## config.mk

```make
export PLATFORM = asap7
export DESIGN_NAME = seg_scan_ctrl_flat
export DESIGN_NICKNAME = d
export VERILOG_FILES = /design/src/rtl/seg_scan_pkg.sv /design/src/rtl/seg_scan_ctrl_if.sv /design/src/rtl/seg_scan_ctrl_scan_timer.sv /design/src/rtl/seg_scan_ctrl.sv /design/src/flat_wrapper.sv
export SDC_FILE = /design/constraint.sdc
export NUM_CORES = 1
export LEC_CHECK = 0
export ABC_CLOCK_PERIOD_IN_PS = 370
export BUFFER_PORTS_ARGS = -buffer_cell BUFx2_ASAP7_75t_R
export CAP_MARGIN = 20
export CORE_ASPECT_RATIO = 2
export CORE_MARGIN = 0.5
export CORE_UTILIZATION = 54
export CORNER = TC
export DETAILED_ROUTE_END_ITERATION = 10
export HOLD_SLACK_MARGIN = 5.0
export PLACE_DENSITY = 0.78
export SLEW_MARGIN = 20
export SYNTH_ARGS = -nofsm -noshare
export SYNTH_HDL_FRONTEND = slang
export SYNTH_SLANG_ARGS = --single-unit
```

## constraint.sdc

```tcl
# times in ps, capacitances in fF
create_clock -name clk -period 370 [get_ports clk]
set_clock_uncertainty 5 [all_clocks]
set_input_delay 0 -clock clk [delete_from_list [all_inputs] [get_ports clk]]
set_output_delay 0 -clock clk [all_outputs]
set_load 1 [all_outputs]
```

## src/rtl/seg_scan_pkg.sv

```systemverilog
// Shared types and constants for the multiplexed seven-segment digit scanner.
// No logic here; latency and backpressure are defined by the users of the package.
package seg_scan_pkg;

  typedef enum logic [1:0] {
    ST_IDLE = 2'd0,
    ST_SHOW = 2'd1,
    ST_GAP  = 2'd2
  } state_t;

  localparam logic [3:0] AN_OFF       = 4'b1111;
  localparam int         SHOW_CYC_DEF = 25000;
  localparam int         GAP_CYC_DEF  = 16;

  function automatic int tmr_width(input int a, input int b);
    int m;
    m = (a > b) ? a : b;
    if (m < 2) return 1;
    return $clog2(m);
  endfunction

  // Digit i goes dark when it and every more-significant nibble are zero.
  function automatic logic lead_blank(input logic [15:0] d, input logic [1:0] i);
    case (i)
      2'd3:    return d[15:12] == 4'h0;
      2'd2:    return d[15:8] == 8'h0;
      2'd1:    return d[15:4] == 12'h0;
      default: return 1'b0;
    endcase
  endfunction

endpackage

```

## src/rtl/seg_scan_ctrl_if.sv

```systemverilog
// Host-side bundle for the digit scanner: value/load/control inputs, anode/nibble outputs.
// Plain wires; no handshake, load is a fire-and-forget strobe.
interface seg_scan_ctrl_if;
  logic        enable;
  logic [15:0] value;
  logic        load;
  logic [3:0]  dp_in;
  logic        lz_en;
  logic [3:0]  an;
  logic [3:0]  x;
  logic        dp;
  logic        pending;
  logic        frame_done;

  modport master (
    output enable, value, load, dp_in, lz_en,
    input  an, x, dp, pending, frame_done
  );

  modport slave (
    input  enable, value, load, dp_in, lz_en,
    output an, x, dp, pending, frame_done
  );
endinterface

```

## src/rtl/seg_scan_ctrl_scan_timer.sv

```systemverilog
// Phase counter for the scanner: clear beats load beats increment, one-cycle update.
// No backpressure; the owner decides every cycle which action applies.
module scan_timer #(
  parameter int W = 2
) (
  input  logic         clk,
  input  logic         rst_n,
  input  logic         clr,
  input  logic         ld,
  input  logic         inc,
  input  logic [W-1:0] ld_val,
  output logic [W-1:0] cnt
);

  always_ff @(posedge clk or negedge rst_n) begin
    if (!rst_n)   cnt <= '0;
    else if (clr) cnt <= '0;
    else if (ld)  cnt <= ld_val;
    else if (inc) cnt <= cnt + W'(1);
  end

endmodule

```

## src/rtl/seg_scan_ctrl.sv

```systemverilog
// Time-multiplexes four hex digits onto one anode bus with blank gaps; all outputs registered.
// No backpressure: load is accepted every cycle, latest value wins until the frame boundary.
module seg_scan_ctrl
  import seg_scan_pkg::*;
#(
  parameter int SHOW_CYC = SHOW_CYC_DEF,
  parameter int GAP_CYC  = GAP_CYC_DEF
) (
  input  logic           clk,
  input  logic           rst_n,
  seg_scan_ctrl_if.slave bus
);

  localparam int            TW        = tmr_width(SHOW_CYC, GAP_CYC);
  localparam logic [TW-1:0] SHOW_LAST = TW'(SHOW_CYC - 1);
  localparam logic [TW-1:0] GAP_LAST  = TW'(GAP_CYC - 1);

  state_t        state, state_nxt;
  logic [1:0]    idx, idx_nxt;
  logic [TW-1:0] tmr, tmr_nxt;
  logic          tmr_clr, wrap, commit, armed;
  logic [15:0]   display, disp_nxt, pbuf, pbuf_nxt;
  logic          pend, pend_nxt;
  logic [3:0]    an_q, an_nxt, x_q, x_nxt;
  logic          dp_q, dp_nxt, fd_q, fd_nxt;

  scan_timer #(.W(TW)) u_tmr (
    .clk    (clk),
    .rst_n  (rst_n),
    .clr    (tmr_clr),
    .ld     (1'b0),
    .inc    (1'b1),
    .ld_val ('0),
    .cnt    (tmr)
  );

  always_ff @(posedge clk or negedge rst_n) begin
    if (!rst_n) begin
      state   <= ST_IDLE;
      idx     <= 2'd0;
      armed   <= 1'b0;
      display <= 16'h0;
      pbuf    <= 16'h0;
      pend    <= 1'b0;
      an_q    <= AN_OFF;
      x_q     <= 4'h0;
      dp_q    <= 1'b1;
      fd_q    <= 1'b0;
    end else begin
      state   <= state_nxt;
      idx     <= idx_nxt;
      armed   <= 1'b1;
      display <= disp_nxt;
      pbuf    <= pbuf_nxt;
      pend    <= pend_nxt;
      an_q    <= an_nxt;
      x_q     <= x_nxt;
      dp_q    <= dp_nxt;
      fd_q    <= fd_nxt;
    end
  end

  always_comb begin
    state_nxt = state;
    idx_nxt   = idx;
    tmr_clr   = 1'b1;
    wrap      = 1'b0;
    disp_nxt  = display;
    pbuf_nxt  = pbuf;
    pend_nxt  = pend;
    an_nxt    = AN_OFF;
    dp_nxt    = 1'b1;
    x_nxt     = x_q;

    // armed holds off the first SHOW until the second edge after reset release
    if (!bus.enable) begin
      state_nxt = ST_IDLE;
      idx_nxt   = 2'd0;
    end else begin
      case (state)
        ST_IDLE: begin
          if (armed) begin
            state_nxt = ST_SHOW;
            idx_nxt   = 2'd0;
          end
        end
        ST_SHOW: begin
          if (tmr == SHOW_LAST) state_nxt = ST_GAP;
          else                  tmr_clr   = 1'b0;
        end
        ST_GAP: begin
          if (tmr == GAP_LAST) begin
            state_nxt = ST_SHOW;
            idx_nxt   = idx + 2'd1;
            wrap      = (idx == 2'd3);
          end else begin
            tmr_clr = 1'b0;
          end
        end
        default: state_nxt = ST_IDLE;
      endcase
    end

    commit = wrap || ((state == ST_IDLE) && pend);
    if (commit) begin
      disp_nxt = bus.load ? bus.value : pbuf;
      pend_nxt = 1'b0;
    end else if (bus.load) begin
      pbuf_nxt = bus.value;
      pend_nxt = 1'b1;
    end

    // Look ahead one cycle so the registered pulse lands on the last GAP cycle of digit 3
    tmr_nxt = tmr_clr ? '0 : tmr + TW'(1);
    fd_nxt  = (state_nxt == ST_GAP) && (idx_nxt == 2'd3) && (tmr_nxt == GAP_LAST);

    if (state_nxt == ST_SHOW) begin
      x_nxt = disp_nxt[{idx_nxt, 2'b00} +: 4];
      if (!(bus.lz_en && lead_blank(disp_nxt, idx_nxt))) begin
        an_nxt = ~(4'b0001 << idx_nxt);
        dp_nxt = ~bus.dp_in[idx_nxt];
      end
    end
  end

  assign bus.an         = an_q;
  assign bus.x          = x_q;
  assign bus.dp         = dp_q;
  assign bus.pending    = pend;
  assign bus.frame_done = fd_q;

endmodule

```

## src/flat_wrapper.sv

```systemverilog
// flat-port wrapper written by rule: the top's interface ports become plain ports
module seg_scan_ctrl_flat import seg_scan_pkg::*;
#(
  parameter int SHOW_CYC = SHOW_CYC_DEF,
  parameter int GAP_CYC  = GAP_CYC_DEF
)
  (clk, rst_n, bus_enable, bus_value, bus_load, bus_dp_in, bus_lz_en, bus_an, bus_x, bus_dp, bus_pending, bus_frame_done);
  seg_scan_ctrl_if bus_i ();
  input  logic clk;
  input  logic rst_n;
  input wire logic [$bits(bus_i.enable)-1:0] bus_enable;
  input wire logic [$bits(bus_i.value)-1:0] bus_value;
  input wire logic [$bits(bus_i.load)-1:0] bus_load;
  input wire logic [$bits(bus_i.dp_in)-1:0] bus_dp_in;
  input wire logic [$bits(bus_i.lz_en)-1:0] bus_lz_en;
  output wire logic [$bits(bus_i.an)-1:0] bus_an;
  output wire logic [$bits(bus_i.x)-1:0] bus_x;
  output wire logic [$bits(bus_i.dp)-1:0] bus_dp;
  output wire logic [$bits(bus_i.pending)-1:0] bus_pending;
  output wire logic [$bits(bus_i.frame_done)-1:0] bus_frame_done;
  assign bus_i.enable = bus_enable;
  assign bus_i.value = bus_value;
  assign bus_i.load = bus_load;
  assign bus_i.dp_in = bus_dp_in;
  assign bus_i.lz_en = bus_lz_en;
  assign bus_an = bus_i.an;
  assign bus_x = bus_i.x;
  assign bus_dp = bus_i.dp;
  assign bus_pending = bus_i.pending;
  assign bus_frame_done = bus_i.frame_done;
  seg_scan_ctrl #(.SHOW_CYC(SHOW_CYC), .GAP_CYC(GAP_CYC)) u_core (.clk(clk), .rst_n(rst_n), .bus(bus_i));
endmodule
```

## asap7_excerpts/config.mk

```make
# Excerpt of asap7/config.mk
# The design's config.mk overrides what is set with ?=.
export DONT_USE_CELLS          = *x1p*_ASAP7* *xp*_ASAP7*
export DONT_USE_CELLS          += SDF* ICG*
export MIN_ROUTING_LAYER       ?= M2
export MIN_CLK_ROUTING_LAYER   ?= M4
export MAX_ROUTING_LAYER       ?= M7
```

## asap7_excerpts/tech.lef

```lef
# Excerpt of asap7/lef/asap7_tech_1x_201209.lef
LAYER M1
  TYPE ROUTING ;
  DIRECTION VERTICAL ;
  PITCH 0.036 ;
  WIDTH 0.018 ;
END M1
LAYER M2
  TYPE ROUTING ;
  DIRECTION HORIZONTAL ;
  WIDTH 0.018 ;
  PITCH 0.045 0.036 ;
END M2
LAYER M3
  TYPE ROUTING ;
  DIRECTION VERTICAL ;
  PITCH 0.036 ;
  WIDTH 0.018 ;
END M3
LAYER M4
  TYPE ROUTING ;
  DIRECTION HORIZONTAL ;
  PITCH 0.048 ;
  WIDTH 0.024 ;
END M4
LAYER M5
  TYPE ROUTING ;
  DIRECTION VERTICAL ;
  PITCH 0.048 ;
  WIDTH 0.024 ;
END M5
LAYER M6
  TYPE ROUTING ;
  DIRECTION HORIZONTAL ;
  PITCH 0.064 ;
  WIDTH 0.032 ;
END M6
LAYER M7
  TYPE ROUTING ;
  DIRECTION VERTICAL ;
  PITCH 0.064 ;
  WIDTH 0.032 ;
  TYPE ROUTING ;
  DIRECTION VERTICAL ;
END M7
# Excerpt of asap7/lef/asap7sc7p5t_28_R_1x_220121a.lef
SITE asap7sc7p5t
  CLASS CORE ;
  SIZE 0.054 BY 0.270 ;
END asap7sc7p5t
```

## asap7_excerpts/setRC.tcl

```tcl
# Excerpt of asap7/setRC.tcl
# Resistance in kohm and capacitance in fF, per um of wire. Final timing uses extracted values instead.
set_layer_rc -layer M2 -resistance 4.62311E-02 -capacitance 1.84542E-01
set_layer_rc -layer M3 -resistance 3.63251E-02 -capacitance 1.53955E-01
set_layer_rc -layer M4 -resistance 2.03083E-02 -capacitance 1.89434E-01
set_layer_rc -layer M5 -resistance 1.93005E-02 -capacitance 1.71593E-01
set_layer_rc -layer M6 -resistance 1.18619E-02 -capacitance 1.76146E-01
set_layer_rc -layer M7 -resistance 1.25311E-02 -capacitance 1.47030E-01
set_wire_rc -signal -resistance 3.23151E-02 -capacitance 1.73323E-01
set_wire_rc -clock -resistance 5.13971E-02 -capacitance 1.44549E-01
```

## asap7_excerpts/cells.lib

```liberty
/* An excerpt, not the whole library; the values are those that the flow read. It holds, for a
   selection of cell families, the type with the most instances after synthesis (run 1). It also
   covers part of the worst setup path after layout (run 1). Some of that path's arcs have their
   delay table, in full. Where several tables fit an arc's edges, the slowest sets its delay; tables
   that set no delay on this path are left out. The other tables are samples, cut to their first
   index points. All files have the units and conditions of the first. Other cells, attributes and
   tables are omitted. */
/* asap7/lib/NLDM/asap7sc7p5t_AO_RVT_TT_nldm_211120.lib.gz */
library (asap7sc7p5t_AO_RVT_TT_nldm_211120) {
  delay_model : table_lookup;
  capacitive_load_unit (1,ff);
  leakage_power_unit : "1pW";
  time_unit : "1ps";
  voltage_unit : "1V";
  input_threshold_pct_fall : 50;
  input_threshold_pct_rise : 50;
  nom_temperature : 25;
  nom_voltage : 0.7;
  output_threshold_pct_fall : 50;
  output_threshold_pct_rise : 50;
  slew_lower_threshold_pct_fall : 10;
  slew_lower_threshold_pct_rise : 10;
  slew_upper_threshold_pct_fall : 90;
  slew_upper_threshold_pct_rise : 90;
  operating_conditions (PVT_0P7V_25C) {
    process : 1;
    temperature : 25;
    voltage : 0.7;
  }
  lu_table_template (delay_template_7x7_x1) {
    variable_1 : input_net_transition;
    variable_2 : total_output_net_capacitance;
  }
  cell (AOI211x1_ASAP7_75t_R) {
    area : 0.17496;
    pin (Y) {
      direction : output;
      function : "(!A1 * !B * !C) + (!A2 * !B * !C)";
      timing () {
        related_pin : "C";
        timing_sense : negative_unate;
        timing_type : combinational;
        when : "(!A1 * A2 * !B)";
        cell_rise (delay_template_7x7_x1) {
          index_1 ("5, 10, 20, 40, 80, 160, 320");
          index_2 ("0.72, 1.44, 2.88, 5.76, 11.52, 23.04, 46.08");
          values ( \
            "12.1539, 16.4397, 24.8735, 41.5885, 74.89, 141.411, 274.395", \
            "13.4373, 17.7843, 26.2581, 42.9843, 76.292, 142.801, 275.801", \
            "16.3941, 20.7176, 29.0592, 45.8509, 79.2065, 145.745, 278.644", \
            "20.5905, 26.1883, 35.379, 52.1181, 85.2493, 151.682, 284.537", \
            "26.3562, 33.3653, 45.5311, 64.6842, 97.8609, 164.115, 296.706", \
            "33.6844, 43.0534, 58.83, 83.6866, 122.851, 188.276, 321.733", \
            "43.1172, 55.4571, 75.9974, 108.692, 159.638, 238.019, 371.806" \
          );
        }
      }
    }
    pin (A1) {
      direction : input;
      capacitance : 0.821352;
    }
    pin (A2) {
      direction : input;
      capacitance : 0.905058;
    }
    pin (B) {
      direction : input;
      capacitance : 0.880672;
    }
    pin (C) {
      direction : input;
      capacitance : 0.96419;
    }
  }
}
/* asap7/lib/NLDM/asap7sc7p5t_INVBUF_RVT_TT_nldm_220122.lib.gz */
library (asap7sc7p5t_INVBUF_RVT_TT_nldm_211120) {
  cell (INVx1_ASAP7_75t_R) {
    area : 0.04374;
    leakage_power () {
      value : 51.1588;
    }
    pin (Y) {
      direction : output;
      function : "!A";
    }
    pin (A) {
      direction : input;
      capacitance : 0.619928;
    }
  }
}
/* asap7/lib/NLDM/asap7sc7p5t_SEQ_RVT_TT_nldm_220123.lib */
library (asap7sc7p5t_SEQ_RVT_TT_nldm_220123) {
  power_lut_template (passive_power_template_7x1) {
    variable_1 : input_transition_time;
  }
  cell (DFFASRHQNx1_ASAP7_75t_R) {
    area : 0.37908;
    leakage_power () {
      value : 288.555;
    }
    pin (QN) {
      direction : output;
      function : "IQN";
    }
    pin (CLK) {
      direction : input;
      capacitance : 0.462899;
      internal_power () {
        when : "(!D * !RESETN * !SETN * !QN)";
        rise_power (passive_power_template_7x1) {
          index_1 ("5, 10, 20");
          values ( \
            "0.267014, 0.264108, 0.259228" \
          );
        }
      }
    }
    pin (D) {
      direction : input;
      capacitance : 0.561679;
    }
    pin (RESETN) {
      direction : input;
      capacitance : 0.73979;
    }
    pin (SETN) {
      direction : input;
      capacitance : 1.07945;
    }
    ff (IQN,IQNN) {
      clear : "!SETN";
      clocked_on : "CLK";
      next_state : "!D";
      preset : "!RESETN";
    }
  }
}
/* asap7/lib/NLDM/asap7sc7p5t_SIMPLE_RVT_TT_nldm_211120.lib.gz */
library (asap7sc7p5t_SIMPLE_RVT_TT_nldm_211120) {
  lu_table_template (delay_template_7x7_x1) {
    variable_1 : input_net_transition;
    variable_2 : total_output_net_capacitance;
  }
  power_lut_template (power_template_7x7_x1) {
    variable_1 : input_transition_time;
    variable_2 : total_output_net_capacitance;
  }
  cell (NAND2x1_ASAP7_75t_R) {
    area : 0.08748;
    leakage_power () {
      value : 91.2355;
    }
    pin (Y) {
      direction : output;
      function : "(!A) + (!B)";
      internal_power () {
        related_pin : "B";
        rise_power (power_template_7x7_x1) {
          index_1 ("5, 10");
          index_2 ("0.72, 1.44");
          values ( \
            "0.193895, 0.201608", \
            "0.186267, 0.19231" \
          );
        }
      }
    }
    pin (A) {
      direction : input;
      capacitance : 0.990183;
    }
    pin (B) {
      direction : input;
      capacitance : 0.990331;
    }
  }
  cell (OR5x1_ASAP7_75t_R) {
    area : 0.11664;
    pin (Y) {
      direction : output;
      function : "(A) + (B) + (C) + (D) + (E)";
      timing () {
        related_pin : "D";
        timing_sense : positive_unate;
        timing_type : combinational;
        cell_fall (delay_template_7x7_x1) {
          index_1 ("5, 10, 20, 40, 80, 160, 320");
          index_2 ("0.72, 1.44, 2.88, 5.76, 11.52, 23.04, 46.08");
          values ( \
            "44.6908, 49.2115, 56.4954, 68.3549, 88.8618, 127.063, 201.907", \
            "45.8259, 50.3696, 57.6235, 69.4994, 90.048, 128.197, 203.048", \
            "47.8468, 52.3726, 59.6515, 71.5095, 92.0576, 130.219, 205.047", \
            "51.3961, 55.9351, 63.1926, 75.0521, 95.6129, 133.757, 208.621", \
            "56.8545, 61.5112, 68.937, 80.9289, 101.544, 139.736, 214.59", \
            "64.6444, 69.4907, 77.1637, 89.4684, 110.467, 149.096, 224.027", \
            "76.0607, 81.3462, 89.5397, 102.439, 123.923, 162.694, 238.036" \
          );
        }
      }
    }
    pin (A) {
      direction : input;
      capacitance : 0.516661;
    }
    pin (B) {
      direction : input;
      capacitance : 0.469667;
    }
    pin (C) {
      direction : input;
      capacitance : 0.468006;
    }
    pin (D) {
      direction : input;
      capacitance : 0.468636;
    }
    pin (E) {
      direction : input;
      capacitance : 0.505944;
    }
  }
}
```

; ---- Cells and area after synthesis (run 1), for the excerpt's cell types
[synth_cells_by_type]
columns = cell_type, n, total_area_um2
row1 = DFFASRHQNx1, 63, 23.882
row2 = NAND2x1, 43, 3.762
row3 = INVx1, 33, 1.443
row4 = AOI211x1, 8, 1.400
row5 = OR5x1, 3, 0.350
row6 = other types (30), 204, 21.462
row7 = total, 354, 52.298

; ---- Worst setup path after layout (run 1), arc by arc
; Extracted parasitics: loads include the wires, and delays are computed at the effective capacitance, not at the whole load.
[layout_path_start]
kind = reg2reg
launch_clock_arrival_ps = 61.1
[layout_path_arcs]
columns = cell_type, pins, edges, input_wire_delay_ps, input_slew_ps, fanout, load_cap_fF, arc_delay_ps, t_out_ps
row1 = DFFASRHQNx1, CLK->QN, rise->fall, 0.0, 20.0, 3, 2.13, 67.5, 128.6
row2 = OR5x1, C->Y, fall->fall, 0.1, 33.4, 2, 1.54, 53.7, 182.5
row3 = OR4x1, A->Y, fall->fall, 0.1, 22.5, 4, 3.54, 48.5, 231.2
row4 = OR3x1, C->Y, fall->fall, 0.6, 34.5, 4, 2.94, 43.5, 275.2
row5 = XOR2x2, B->Y, fall->fall, 0.3, 27.5, 2, 1.26, 31.7, 307.2
row6 = OR4x1, B->Y, fall->fall, 0.1, 11.2, 1, 0.70, 35.5, 342.7
row7 = OR5x1, D->Y, fall->fall, 0.1, 13.9, 1, 1.10, 49.0, 391.8
row8 = AOI211x1, C->Y, fall->rise, 0.1, 18.9, 1, 0.86, 16.9, 408.7
[layout_path_end]
arrival_time_ps = 408.8
t_required_ps = 407.7
slack_ps = -1.2

==> results of run 1 <==
## power breakdown
part	total, mW	internal [mW]	switching [mW]
Clock	0.179	0.109	0.0706
Combinational	0.247	0.127	0.120
Sequential	0.281	0.245	0.0352
Total	0.707	0.481	0.226
## worst max path at each step
stage | startpoint | to | slack (ps) | cells after the start
floorplan | u_core.u_tmr.cnt[2]$_DFF_PN0_ | u_core.bus.frame_done$_DFF_PN0_ | -35 | 8
global placement | u_core.u_tmr.cnt[0]$_DFF_PN0_ | u_core.bus.frame_done$_DFF_PN0_ | -11 | 7
detailed placement | u_core.u_tmr.cnt[0]$_DFF_PN0_ | u_core.bus.frame_done$_DFF_PN0_ | -18 | 7
CTS | u_core.u_tmr.cnt[5]$_DFF_PN0_ | u_core.bus.dp$_DFF_PN1_ | 0.4 | 9
global route | u_core.u_tmr.cnt[5]$_DFF_PN0_ | u_core.bus.an[2]$_DFF_PN1_ | -8 | 9
finish | u_core.u_tmr.cnt[3]$_DFF_PN0_ | u_core.bus.frame_done$_DFF_PN0_ | -1 | 7
## area by class of cell
class | instances | area [sq um] | share of cell area, %
flip-flops and latches | 63 | 23.9 | 33.1
clock buffers | 15 | 2.11 | 2.93
well taps | 102 | 2.97 | 4.12
repair inverters | 1 | 0.0437 | 0.0606
repair buffers | 163 | 13.4 | 18.6
inverters | 33 | 1.49 | 2.06
multi-input cells | 236 | 25.4 | 35.3
tie cells | 64 | 2.80 | 3.88
## placed cells by master, fill, tap and decap left out, types with 9 or more instances in the layout
cell / synthesis / final
AND3x1: 9 / 9
AND2x2: 27 / 27
AOI21x1: 15 / 15
AO21x1: 14 / 13
OA21x2: 32 / 32
BUFx4: 0 / 9
NAND2x1: 43 / 41
TIEHIx1: 1 / 64
NOR2x1: 10 / 10
BUFx2: 16 / 100
INVx1: 33 / 32
BUFx3: 2 / 55
DFFASRHQNx1: 63 / 63
OAI21x1: 10 / 10
OA211x2: 11 / 11
## what timing repair did
action / 4_1_cts / 5_1_grt
pin swaps: 8 / 6
hold buffers: 62 / 1
setup buffers: 7 / 7
endpoints found under the setup margin: 9 / 10
gates cloned: 2 / 1
resized for setup: 5 / 3
endpoints found under the hold margin: 83 / 1
## cell families after synthesis
group / count (synthesis) / synth area share [%]
simple gates: 132 / 24.0
compound gates: 97 / 22.1
flops: 63 / 45.7
buf+inv: 54 / 6.11
xor+xnor: 5 / 1.53
fa+ha+maj: 2 / 0.502
other cells: 1 / 0.0836
## metal layers
| layer | GRT usage (%) | vias up | wire length (um) |
|---|---|---|---|
| M7 | 0 | - | 0 |
| M6 | 0 | 0 | 0 |
| M5 | 4.90 | 0 | 43 |
| M4 | 2.63 | 44 | 47 |
| M3 | 30.4 | 166 | 689 |
| M2 | 22.2 | 2252 | 324 |
| M1 | - | 1578 | - |
## worst register-to-register path, stage delays in order, from the launching register on
cell         delay [ps]
DFFASRHQNx1          68
OR5x1                54
OR4x1                49
OR3x1                44
XOR2x2               32
OR4x1                36
OR5x1                49
AOI211x1             17
## registers in the layout (all words and copies together), names as in the netlist
register and flops:
u_core.bus.an 4, u_core.u_tmr.cnt 15, u_core.armed 1, u_core.bus.x 4, u_core.idx 2, u_core.bus.pending 1
u_core.bus.frame_done 1, u_core.pbuf 16, u_core.display 16, u_core.bus.dp 1, u_core.state 2
## metrics by stage
step                      utilization (%)  hold WS, ps
final                                75.8         7.71
after detailed placement             66.8         20.8
after floorplan                         -        -31.7
after CTS                            74.7         5.04
after global placement               66.8         20.8
after global routing                 75.8         5.78
==> results_dict.tcl, run 1 <==
set metrics [dict create \
    hp-start "bus_load" \
    chipHeight_um 14.9 \
    synthArstFlopShare_pct 100 \
    irDropWorstVdd_mv 2.28 \
    rsz0062_at_grt "yes" \
    worst-path-buf-inv 0 \
    initial_core_util_pct 54.9 \
    yosysTopAreaCellShare_pct 45.7 \
    max-clock-path-buffers 2 \
    cts_made_buffers 9 \
    violations "setup timing" \
    critPathCaptureType "register" \
    final_layout_size_suffix_gt1_share_pct 48.0 \
    syn_area_sq_um 52.3 \
    seq_area_frac_synth_pct 45.7 \
    setup_viol 1 \
    ys_top_cells_by_count "63 x DFFASRHQNx1, 43 x NAND2x1, 33 x INVx1" \
    io_pins 36 \
    fin_crit_ps 371 \
    drv_slew 0 \
    finalHoldViolCount 0 \
    ys_seq_elements 63 \
    dr_total_vias 4040 \
    power.total_mw 0.707 \
    drt_iter0_drc 40 \
    fillCellCount 476 \
    avgViaCountPerCell 5.97 \
    grt_usage_pct 12.6 \
    grt_pass1_wl_um 1830 \
    p_leak_nw 58.1 \
    path_cells "OR5x1 > OR4x1 > OR3x1 > XOR2x2 > OR4x1 > OR5x1 > AOI211x1" \
    worstPathArrival_ps 409 \
    rrSetupSlack_ps -1 \
    cpMaxStageDelayCell "DFFASRHQNx1" \
    synth_ff_type "DFFASRHQNx1" \
    cap_violations 0 \
    dieArea_sq_um 119 \
    coreArea_sq_um 95.2 \
    dpl.hpwl_um 804 \
    worst_pin_slew_ps 160 \
    path_class "register to register" \
    overflow 0 \
    clock_latency_ps 62 \
    design_area_sq_um 72.1 \
    dr.pass1.iters 4 \
    place_ws_ps -18.0 \
    hold_end "u_core.pbuf[11]$_DFFE_PN0N_" \
    synth-warning-count 1 \
    yosysMostFrequentCell "DFFASRHQNx1" \
    drc_errors 0 \
    cts.sinks 63 \
    fp.dieW_um 7.96 \
    area_growth_pct 37.9 \
    relSlewSlack_pct 50.0 \
    timing.final.ws_setup_ps -1.20 \
    nets 596 \
    placed_area_sq_um 63.6 \
    synth_top_area_cell "DFFASRHQNx1" \
    yosysUniqueCellTypes 35 \
    grt_pass1_vias 4096 \
    path_clk_slew_ps 20 \
    hp-class "input port to register" \
    wl_um 1100 \
    ff2ff_path_depth 7 \
    cp_max_fo 4 \
    crit_required_ps 408 \
    final_cells 677 \
    grt_max_degree 37 \
    critPathMaxStageDelay_ps 68 \
    ant_nets 0 \
    cts_tree "done" \
    regToRegStartpoint "u_core.u_tmr.cnt[3]$_DFF_PN0_" \
    cp_top_family "simple AND/OR/NAND/NOR gates" \
    h-tree-depth 3 \
    worstReg2RegEnd "u_core.bus.frame_done$_DFF_PN0_" \
    fmax_ghz 2.69 \
    min_path_cells 4 \
    status "complete, but fails checks" \
    critPathLaunchType "register" \
    wl_per_cell_um 1.63 \
    netlist_instances 354 \
    placed_cells 582 \
    syn_avg_cell_area_sq_um 0.148 \
    rows 51 \
    finalCritPeriodShare_pct 100 \
    gp_congestion 0.604 \
    antenna_cells 0 \
    power_density_nw_per_um2 9800 \
    port_buffers 35 \
    finalSetupTns_ps -1.20 \
    synth_area_leaders "DFFASRHQNx1 46%, NAND2x1 7.2%, OA21x2 6.2%" \
    clock-root-buffer "BUFx4" \
]
Note: power is estimated with default switching activity, not from simulation.
==> run 2, diff against run 1 <==
- PLACE_DENSITY: 0.78 -> 0.74
==> run 2 against run 1 <==
Compared with the run above: the flow still finishes with violations (setup timing); routed wire length up 5.6%; cell area down 1.5%; register-to-register slack worse by 3 ps; die area unchanged; power down 2.5%; cell count down 1.9%; largest power group unchanged.
==> results_dict.tcl, run 2 (same netlist as run 1, synthesis figures left out) <==
set metrics [dict create \
    critPathCaptureType "register" \
    dr_total_vias 4029 \
    drv_slew 0 \
    power_density_nw_per_um2 9700 \
    timing.final.ws_setup_ps -3.82 \
    finish.utilization_pct 74.6 \
    critPathLaunchType "register" \
    wl_um 1170 \
    drt_iter0_drc 47 \
    initial_core_util_pct 54.9 \
    grt_pass1_vias 4139 \
    overflow 0 \
    area_growth_pct 35.8 \
    status "complete, but fails checks" \
    reg_top3 "u_core.display: 16 flops, u_core.pbuf: 16 flops, u_core.u_tmr.cnt: 15 flops" \
    clock-root-buffer "BUFx4" \
    cts_made_buffers 9 \
    dr.pass1.iters 3 \
    cts.sinks 63 \
    port_buffers 35 \
    max-clock-path-buffers 2 \
    rsz0062_at_grt "yes" \
    drc_errors 0 \
    dpl.hpwl_um 837 \
    worst_pin_slew_ps 152 \
    crit_required_ps 420 \
    fillCellCount 513 \
    nets 582 \
    finalCritPeriodShare_pct 101 \
    path_cells "AND4x1 > AND5x2 > BUFx6f > AOI21x1 > BUFx6f > AND4x1 > OA21x2 > OA211x2 > OR4x1" \
    clock_latency_ps 61 \
    grt_pass1_wl_um 1880 \
    wirelength_m2_um 320 \
    cp_max_fo 16 \
    irDropWorstVdd_mv 2.52 \
    path_class "register to register" \
    io_pins 36 \
    multi_input_area_sq_um 25.5 \
    dr_wl_m3_um 746 \
    dieArea_sq_um 119 \
    worst-path-buf-inv 2 \
    ant_nets 0 \
    wl_m4_um 57 \
    grt_usage_pct 13.0 \
    seqCellArea_sq_um 23.9 \
    chipHeight_um 14.9 \
    critPathMaxStageDelay_ps 67 \
    cp_top_family "simple AND/OR/NAND/NOR gates" \
    violations "setup timing" \
    p_leak_nw 57.1 \
    finalHoldViolCount 0 \
    coreArea_sq_um 95.2 \
    cpMaxStageDelayCell "DFFASRHQNx1" \
    final_layout_size_suffix_gt1_share_pct 47.2 \
    setup_viol 4 \
    relSlewSlack_pct 52.6 \
    avgViaCountPerCell 6.07 \
    final_common_cell "BUFx2" \
    path_clk_slew_ps 22 \
    fin_crit_ps 374 \
    fmax_ghz 2.68 \
    fp.dieW_um 7.96 \
    worstPathArrival_ps 423 \
    hp-class "input port to register" \
    placed_cells 586 \
    gp_congestion 0.597 \
    final_cells 664 \
    antenna_cells 0 \
    grt_max_degree 33 \
    cts_tree "done" \
    rows 51 \
    wl_per_cell_um 1.76 \
    cap_violations 0 \
    mostFrequentLayoutCells "88 x BUFx2, 64 x TIEHIx1, 63 x DFFASRHQNx1" \
    h-tree-depth 3 \
]
run 2: final cells by class:
type / count / share of cell area (%)
Inverter: 33 / 2.07
Clock buffer: 15 / 2.71
Multi-Input combinational cell: 236 / 35.8
Tap cell: 102 / 4.19
Tie cell: 64 / 3.94
Timing Repair Buffer: 150 / 17.5
Sequential cell: 63 / 33.6
Clock inverter: 1 / 0.103
run 2: metrics by stage:
stage               hold slack (ps)  total power, mW  instance area, sq um  setup WS [ps]  TNS (ps)
floorplan                     -31.7            0.454                  55.4          -34.7     -44.4
global placement               20.6            0.498                  64.1          -13.7     -53.5
detailed placement             21.2            0.502                  64.1          -16.4     -82.1
CTS                            5.29            0.687                  70.7          -1.13     -2.10
global route                   5.17            0.709                  71.0          -11.7     -70.2
finish                         6.23            0.689                  71.0          -3.82     -13.8
run 2: path summary, 6_finish.rpt:
check | slack, ps | endpoint | startpoint | depth (start not counted)
max | -4 | u_core.bus.dp$_DFF_PN1_ | u_core.u_tmr.cnt[4]$_DFF_PN0_ | 9
min | 6 | u_core.pbuf[5]$_DFFE_PN0N_ | bus_value[5] | 6
max reg2reg | -4 | u_core.bus.dp$_DFF_PN1_ | u_core.u_tmr.cnt[4]$_DFF_PN0_ | 9
min reg2reg | 53 | u_core.pbuf[4]$_DFFE_PN0N_ | u_core.pbuf[4]$_DFFE_PN0N_ | 1
max in group asynchronous | 261 | u_core.bus.an[1]$_DFF_PN1_ | rst_n | 5
min in group asynchronous | 11 | u_core.state[0]$_DFF_PN0_ | rst_n | 5
run 2: worst reg2reg max path, stage by stage, from the launching register on:
cell and delay, ps:
DFFASRHQNx1 67, AND4x1 42, AND5x2 52, BUFx6f 25, AOI21x1 16, BUFx6f 29, AND4x1 31, OA21x2 24
OA211x2 37, OR4x1 40
run 2: where the power goes:
group	switching (mW)	internal (mW)	total (mW)
logic	0.120	0.121	0.242
clock network	0.0698	0.0966	0.166
registers	0.0355	0.245	0.281
run 2: repair_timing:
action / CTS / global route
setup endpoints to repair: 10 / 10
gates resized for setup: 9 / 2
setup buffers: 4 / 3
endpoints found under the hold margin: 72 / 0
pin swaps: 11 / 6
hold buffers: 52 / 0
gates cloned: 3 / 0
run 2: per-layer routing:
metal  part of all wire, %  track usage [%]  vias up
M1                       -                -     1551
M2                      27             22.3     2251
M3                      64             32.6      184
M4                     4.9             2.22       43
M5                     3.5             4.59        0
M6                       0                0        0
M7                       0                0        -
==> run 3, diff against run 2 <==
- ABC_AREA: unset -> 1
==> run 3 against run 2 <==
Compared with the run above: the flow now finishes without violations; sequential share of layout area is 0.67 points lower; fmax is 4.0% higher; register-to-register slack better by 15 ps; critical path type unchanged; cell count is 7.1% higher; cell area is 2.0% higher; largest power group unchanged; sequential cell count stayed put; via count is 2.0% lower; sequential power is 6% lower; power is 3.0% lower; non-clock buffer count is 21 lower; combinational power is 5% lower.
==> results_dict.tcl, run 3 <==
set metrics [dict create \
    status "finished, final reports clean" \
    syn_avg_cell_area_sq_um 0.134 \
    syn_area_sq_um 55.2 \
    cp_max_fo 6 \
    fp.dieW_um 8.15 \
    grt_usage_pct 11.1 \
    fmax_ghz 2.78 \
    path_clk_slew_ps 22 \
    chipHeight_um 15.3 \
    path_class "register to register" \
    power.total_mw 0.668 \
    switching_share_pct 35.0 \
    worst_pin_slew_ps 193 \
    final_common_cell "BUFx2" \
    dr_wl_m3_um 653 \
    synth_area_leaders "DFFASRHQNx1 43%, NOR2x1 13%, NAND2x1 7.6%" \
    p_switching_mw 0.234 \
    critPathLaunchType "register" \
    final_layout_size_suffix_gt1_share_pct 30.6 \
    internal_power_mw 0.434 \
    hp-class "input port to register" \
    rsz0062_at_grt "yes" \
    yosysUniqueCellTypes 29 \
    nets 627 \
    rows 52 \
    critPathMaxStageDelay_ps 73 \
    p_leak_nw 52.0 \
    pwr-share-clk_pct 26.4 \
    dpl.hpwl_um 779 \
    cts_tree "done" \
    synth_comb_area_leader "simple AND/OR/NAND/NOR gates" \
    synth_top_area_cell "DFFASRHQNx1" \
    grt_pass1_vias 3949 \
    synth-compound-area-share_pct 17.9 \
    seq_area_frac_synth_pct 43.3 \
    crit_required_ps 408 \
    rrSetupSlack_ps 11 \
    wl_um 1030 \
    area_growth_pct 31.2 \
    fillCellCount 537 \
    crit_start "u_core.u_tmr.cnt[1]$_DFF_PN0_" \
    cap_violations 0 \
    yosysTopAreaCellShare_pct 43.3 \
    fin_crit_ps 359 \
    timing.final.ws_setup_ps 10.7 \
    critPathCaptureType "register" \
    grt_pass1_wl_um 1720 \
    cts_made_buffers 9 \
    p_comb_share_pct 34.2 \
    antenna_cells 0 \
    power_density_nw_per_um2 9220 \
    io_pins 36 \
    regToRegStartpoint "u_core.u_tmr.cnt[1]$_DFF_PN0_" \
    finalHoldViolCount 0 \
    drv_slew 0 \
    synth-warning-count 1 \
    wl_per_cell_um 1.45 \
    ys_seq_elements 63 \
    reg_top3 "u_core.display: 16 flops, u_core.pbuf: 16 flops, u_core.u_tmr.cnt: 15 flops" \
    synthAdderAreaFrac_pct 0 \
    grt_max_degree 42 \
    max-clock-path-buffers 2 \
    synthXorXnorAreaFrac_pct 0.581 \
    synthArstFlopShare_pct 100 \
    setup_viol 0 \
    initial_core_util_pct 55.6 \
    place_ws_ps -10.6 \
    wirelength_m2_um 302 \
    port_buffers 35 \
    netlist_instances 413 \
    avgViaCountPerCell 5.55 \
    finalCritPeriodShare_pct 97.1 \
    clock_latency_ps 62 \
    critPathMostFrequentCell "NOR2x2" \
    irDropWorstVdd_mv 2.32 \
    synth_ff_type "DFFASRHQNx1" \
    relSlewSlack_pct 39.8 \
    h-tree-depth 3 \
    cpMaxStageDelayCell "DFFASRHQNx1" \
    clock-root-buffer "BUFx4" \
    cts.sinks 63 \
    worstPathArrival_ps 398 \
    ant_nets 0 \
    hp-start "bus_value[9]" \
    ys_top_cells_by_count "81 x NOR2x1, 63 x DFFASRHQNx1, 62 x INVx1" \
    coreArea_sq_um 99.3 \
    finalSetupTns_ps 0 \
    dr.pass1.iters 3 \
    overflow 0 \
    dr_total_vias 3947 \
    yosys.area_share.simple_pct 31.1 \
    gp_congestion 0.520 \
    drc_errors 0 \
    drt_iter0_drc 62 \
    power_frac_seq_pct 39.4 \
    dieArea_sq_um 125 \
    path_cells "NOR2x2 > AND2x2 > NAND2x1 > NOR2x2 > AOI21x1 > OAI21x1 > NOR2x2 > BUFx3 > AND2x2 > NAND2x1 > OA21x2 > AOI21x1" \
    mostFrequentLayoutCells "95 x BUFx2, 78 x NOR2x1, 64 x TIEHIx1" \
    wl_m4_um 46 \
    yosysMostFrequentCell "NOR2x1" \
]
## run 3: kinds of logic after synthesis
| kind of cell | count (synthesis) |
|---|---|
| compound gates | 92 |
| other cells | 1 |
| xor+xnor | 2 |
| buf+inv | 78 |
| simple gates | 177 |
| flops | 63 |
## run 3: cell type report
cell class	instances	area (sq um)	area share [%]
Timing Repair Buffer	129	10.1	14.0
Inverter	64	2.84	3.92
Clock inverter	2	0.175	0.241
Tap cell	104	3.03	4.19
Multi-Input combinational cell	271	27.7	38.2
Sequential cell	63	23.9	33.0
Tie cell	64	2.80	3.86
Clock buffer	14	1.94	2.68
## run 3: worst max-delay path, delay by kind of cell, from the launching register on
family | cells | cell delay (ps)
DFF | 1 | 73
buffers and inverters | 1 | 23
and+or+nand+nor | 7 | 153
AOI/OAI and AO/OA | 4 | 82
## run 3: worst paths after layout
kind | cells after the start | to
min in group asynchronous | 6 | u_core.bus.an[2]$_DFF_PN1_
worst min register to register | 1 | u_core.display[13]$_DFF_PN0_
worst max register to register | 12 | u_core.bus.x[2]$_DFFE_PN0P_
worst max-delay path | 12 | u_core.bus.x[2]$_DFFE_PN0P_
worst min-delay path | 6 | u_core.pbuf[9]$_DFFE_PN0N_
max in group asynchronous | 6 | u_core.bus.pending$_DFFE_PN0P_
## run 3: power by group through the flow
stage	clock, mW	sequential [mW]	combinational (mW)
6_report	0.176	0.263	0.229
5_1_grt	0.184	0.266	0.240
4_1_cts	0.178	0.264	0.228
3_5_place_dp	0	0.268	0.216
3_3_place_gp	0	0.268	0.214
2_1_floorplan	0	0.265	0.177
## run 3: layer usage
| metal | global-route usage [%] | part of all wire [%] | vias to the layer above |
|---|---|---|---|
| M1 | - | - | 1605 |
| M2 | 18.2 | 29 | 2156 |
| M3 | 28.6 | 63 | 145 |
| M4 | 2.75 | 4.4 | 41 |
| M5 | 3.42 | 3.0 | 0 |
| M6 | 0 | 0 | 0 |
| M7 | 0 | 0 | - |
## run 3: repair_timing
| action | 4_1_cts | 5_1_grt |
|---|---|---|
| endpoints found under the setup margin | 5 | 7 |
| pin swaps | 2 | 4 |
| resized for setup | 6 | 3 |
| setup buffers | 3 | 3 |
| endpoints found under the hold margin | 89 | 1 |
| hold buffers | 59 | 1 |
## run 3: stage by stage
step	instances	area (sq um)	hold slack, ps	utilization (%)
after floorplan	476	58.0	-31.7	-
final	711	72.5	6.83	73.0
after global placement	629	65.0	26.2	65.5
after CTS	707	72.0	5.26	72.5
after global routing	711	72.5	5.19	73.0
after detailed placement	629	65.0	27.3	65.5
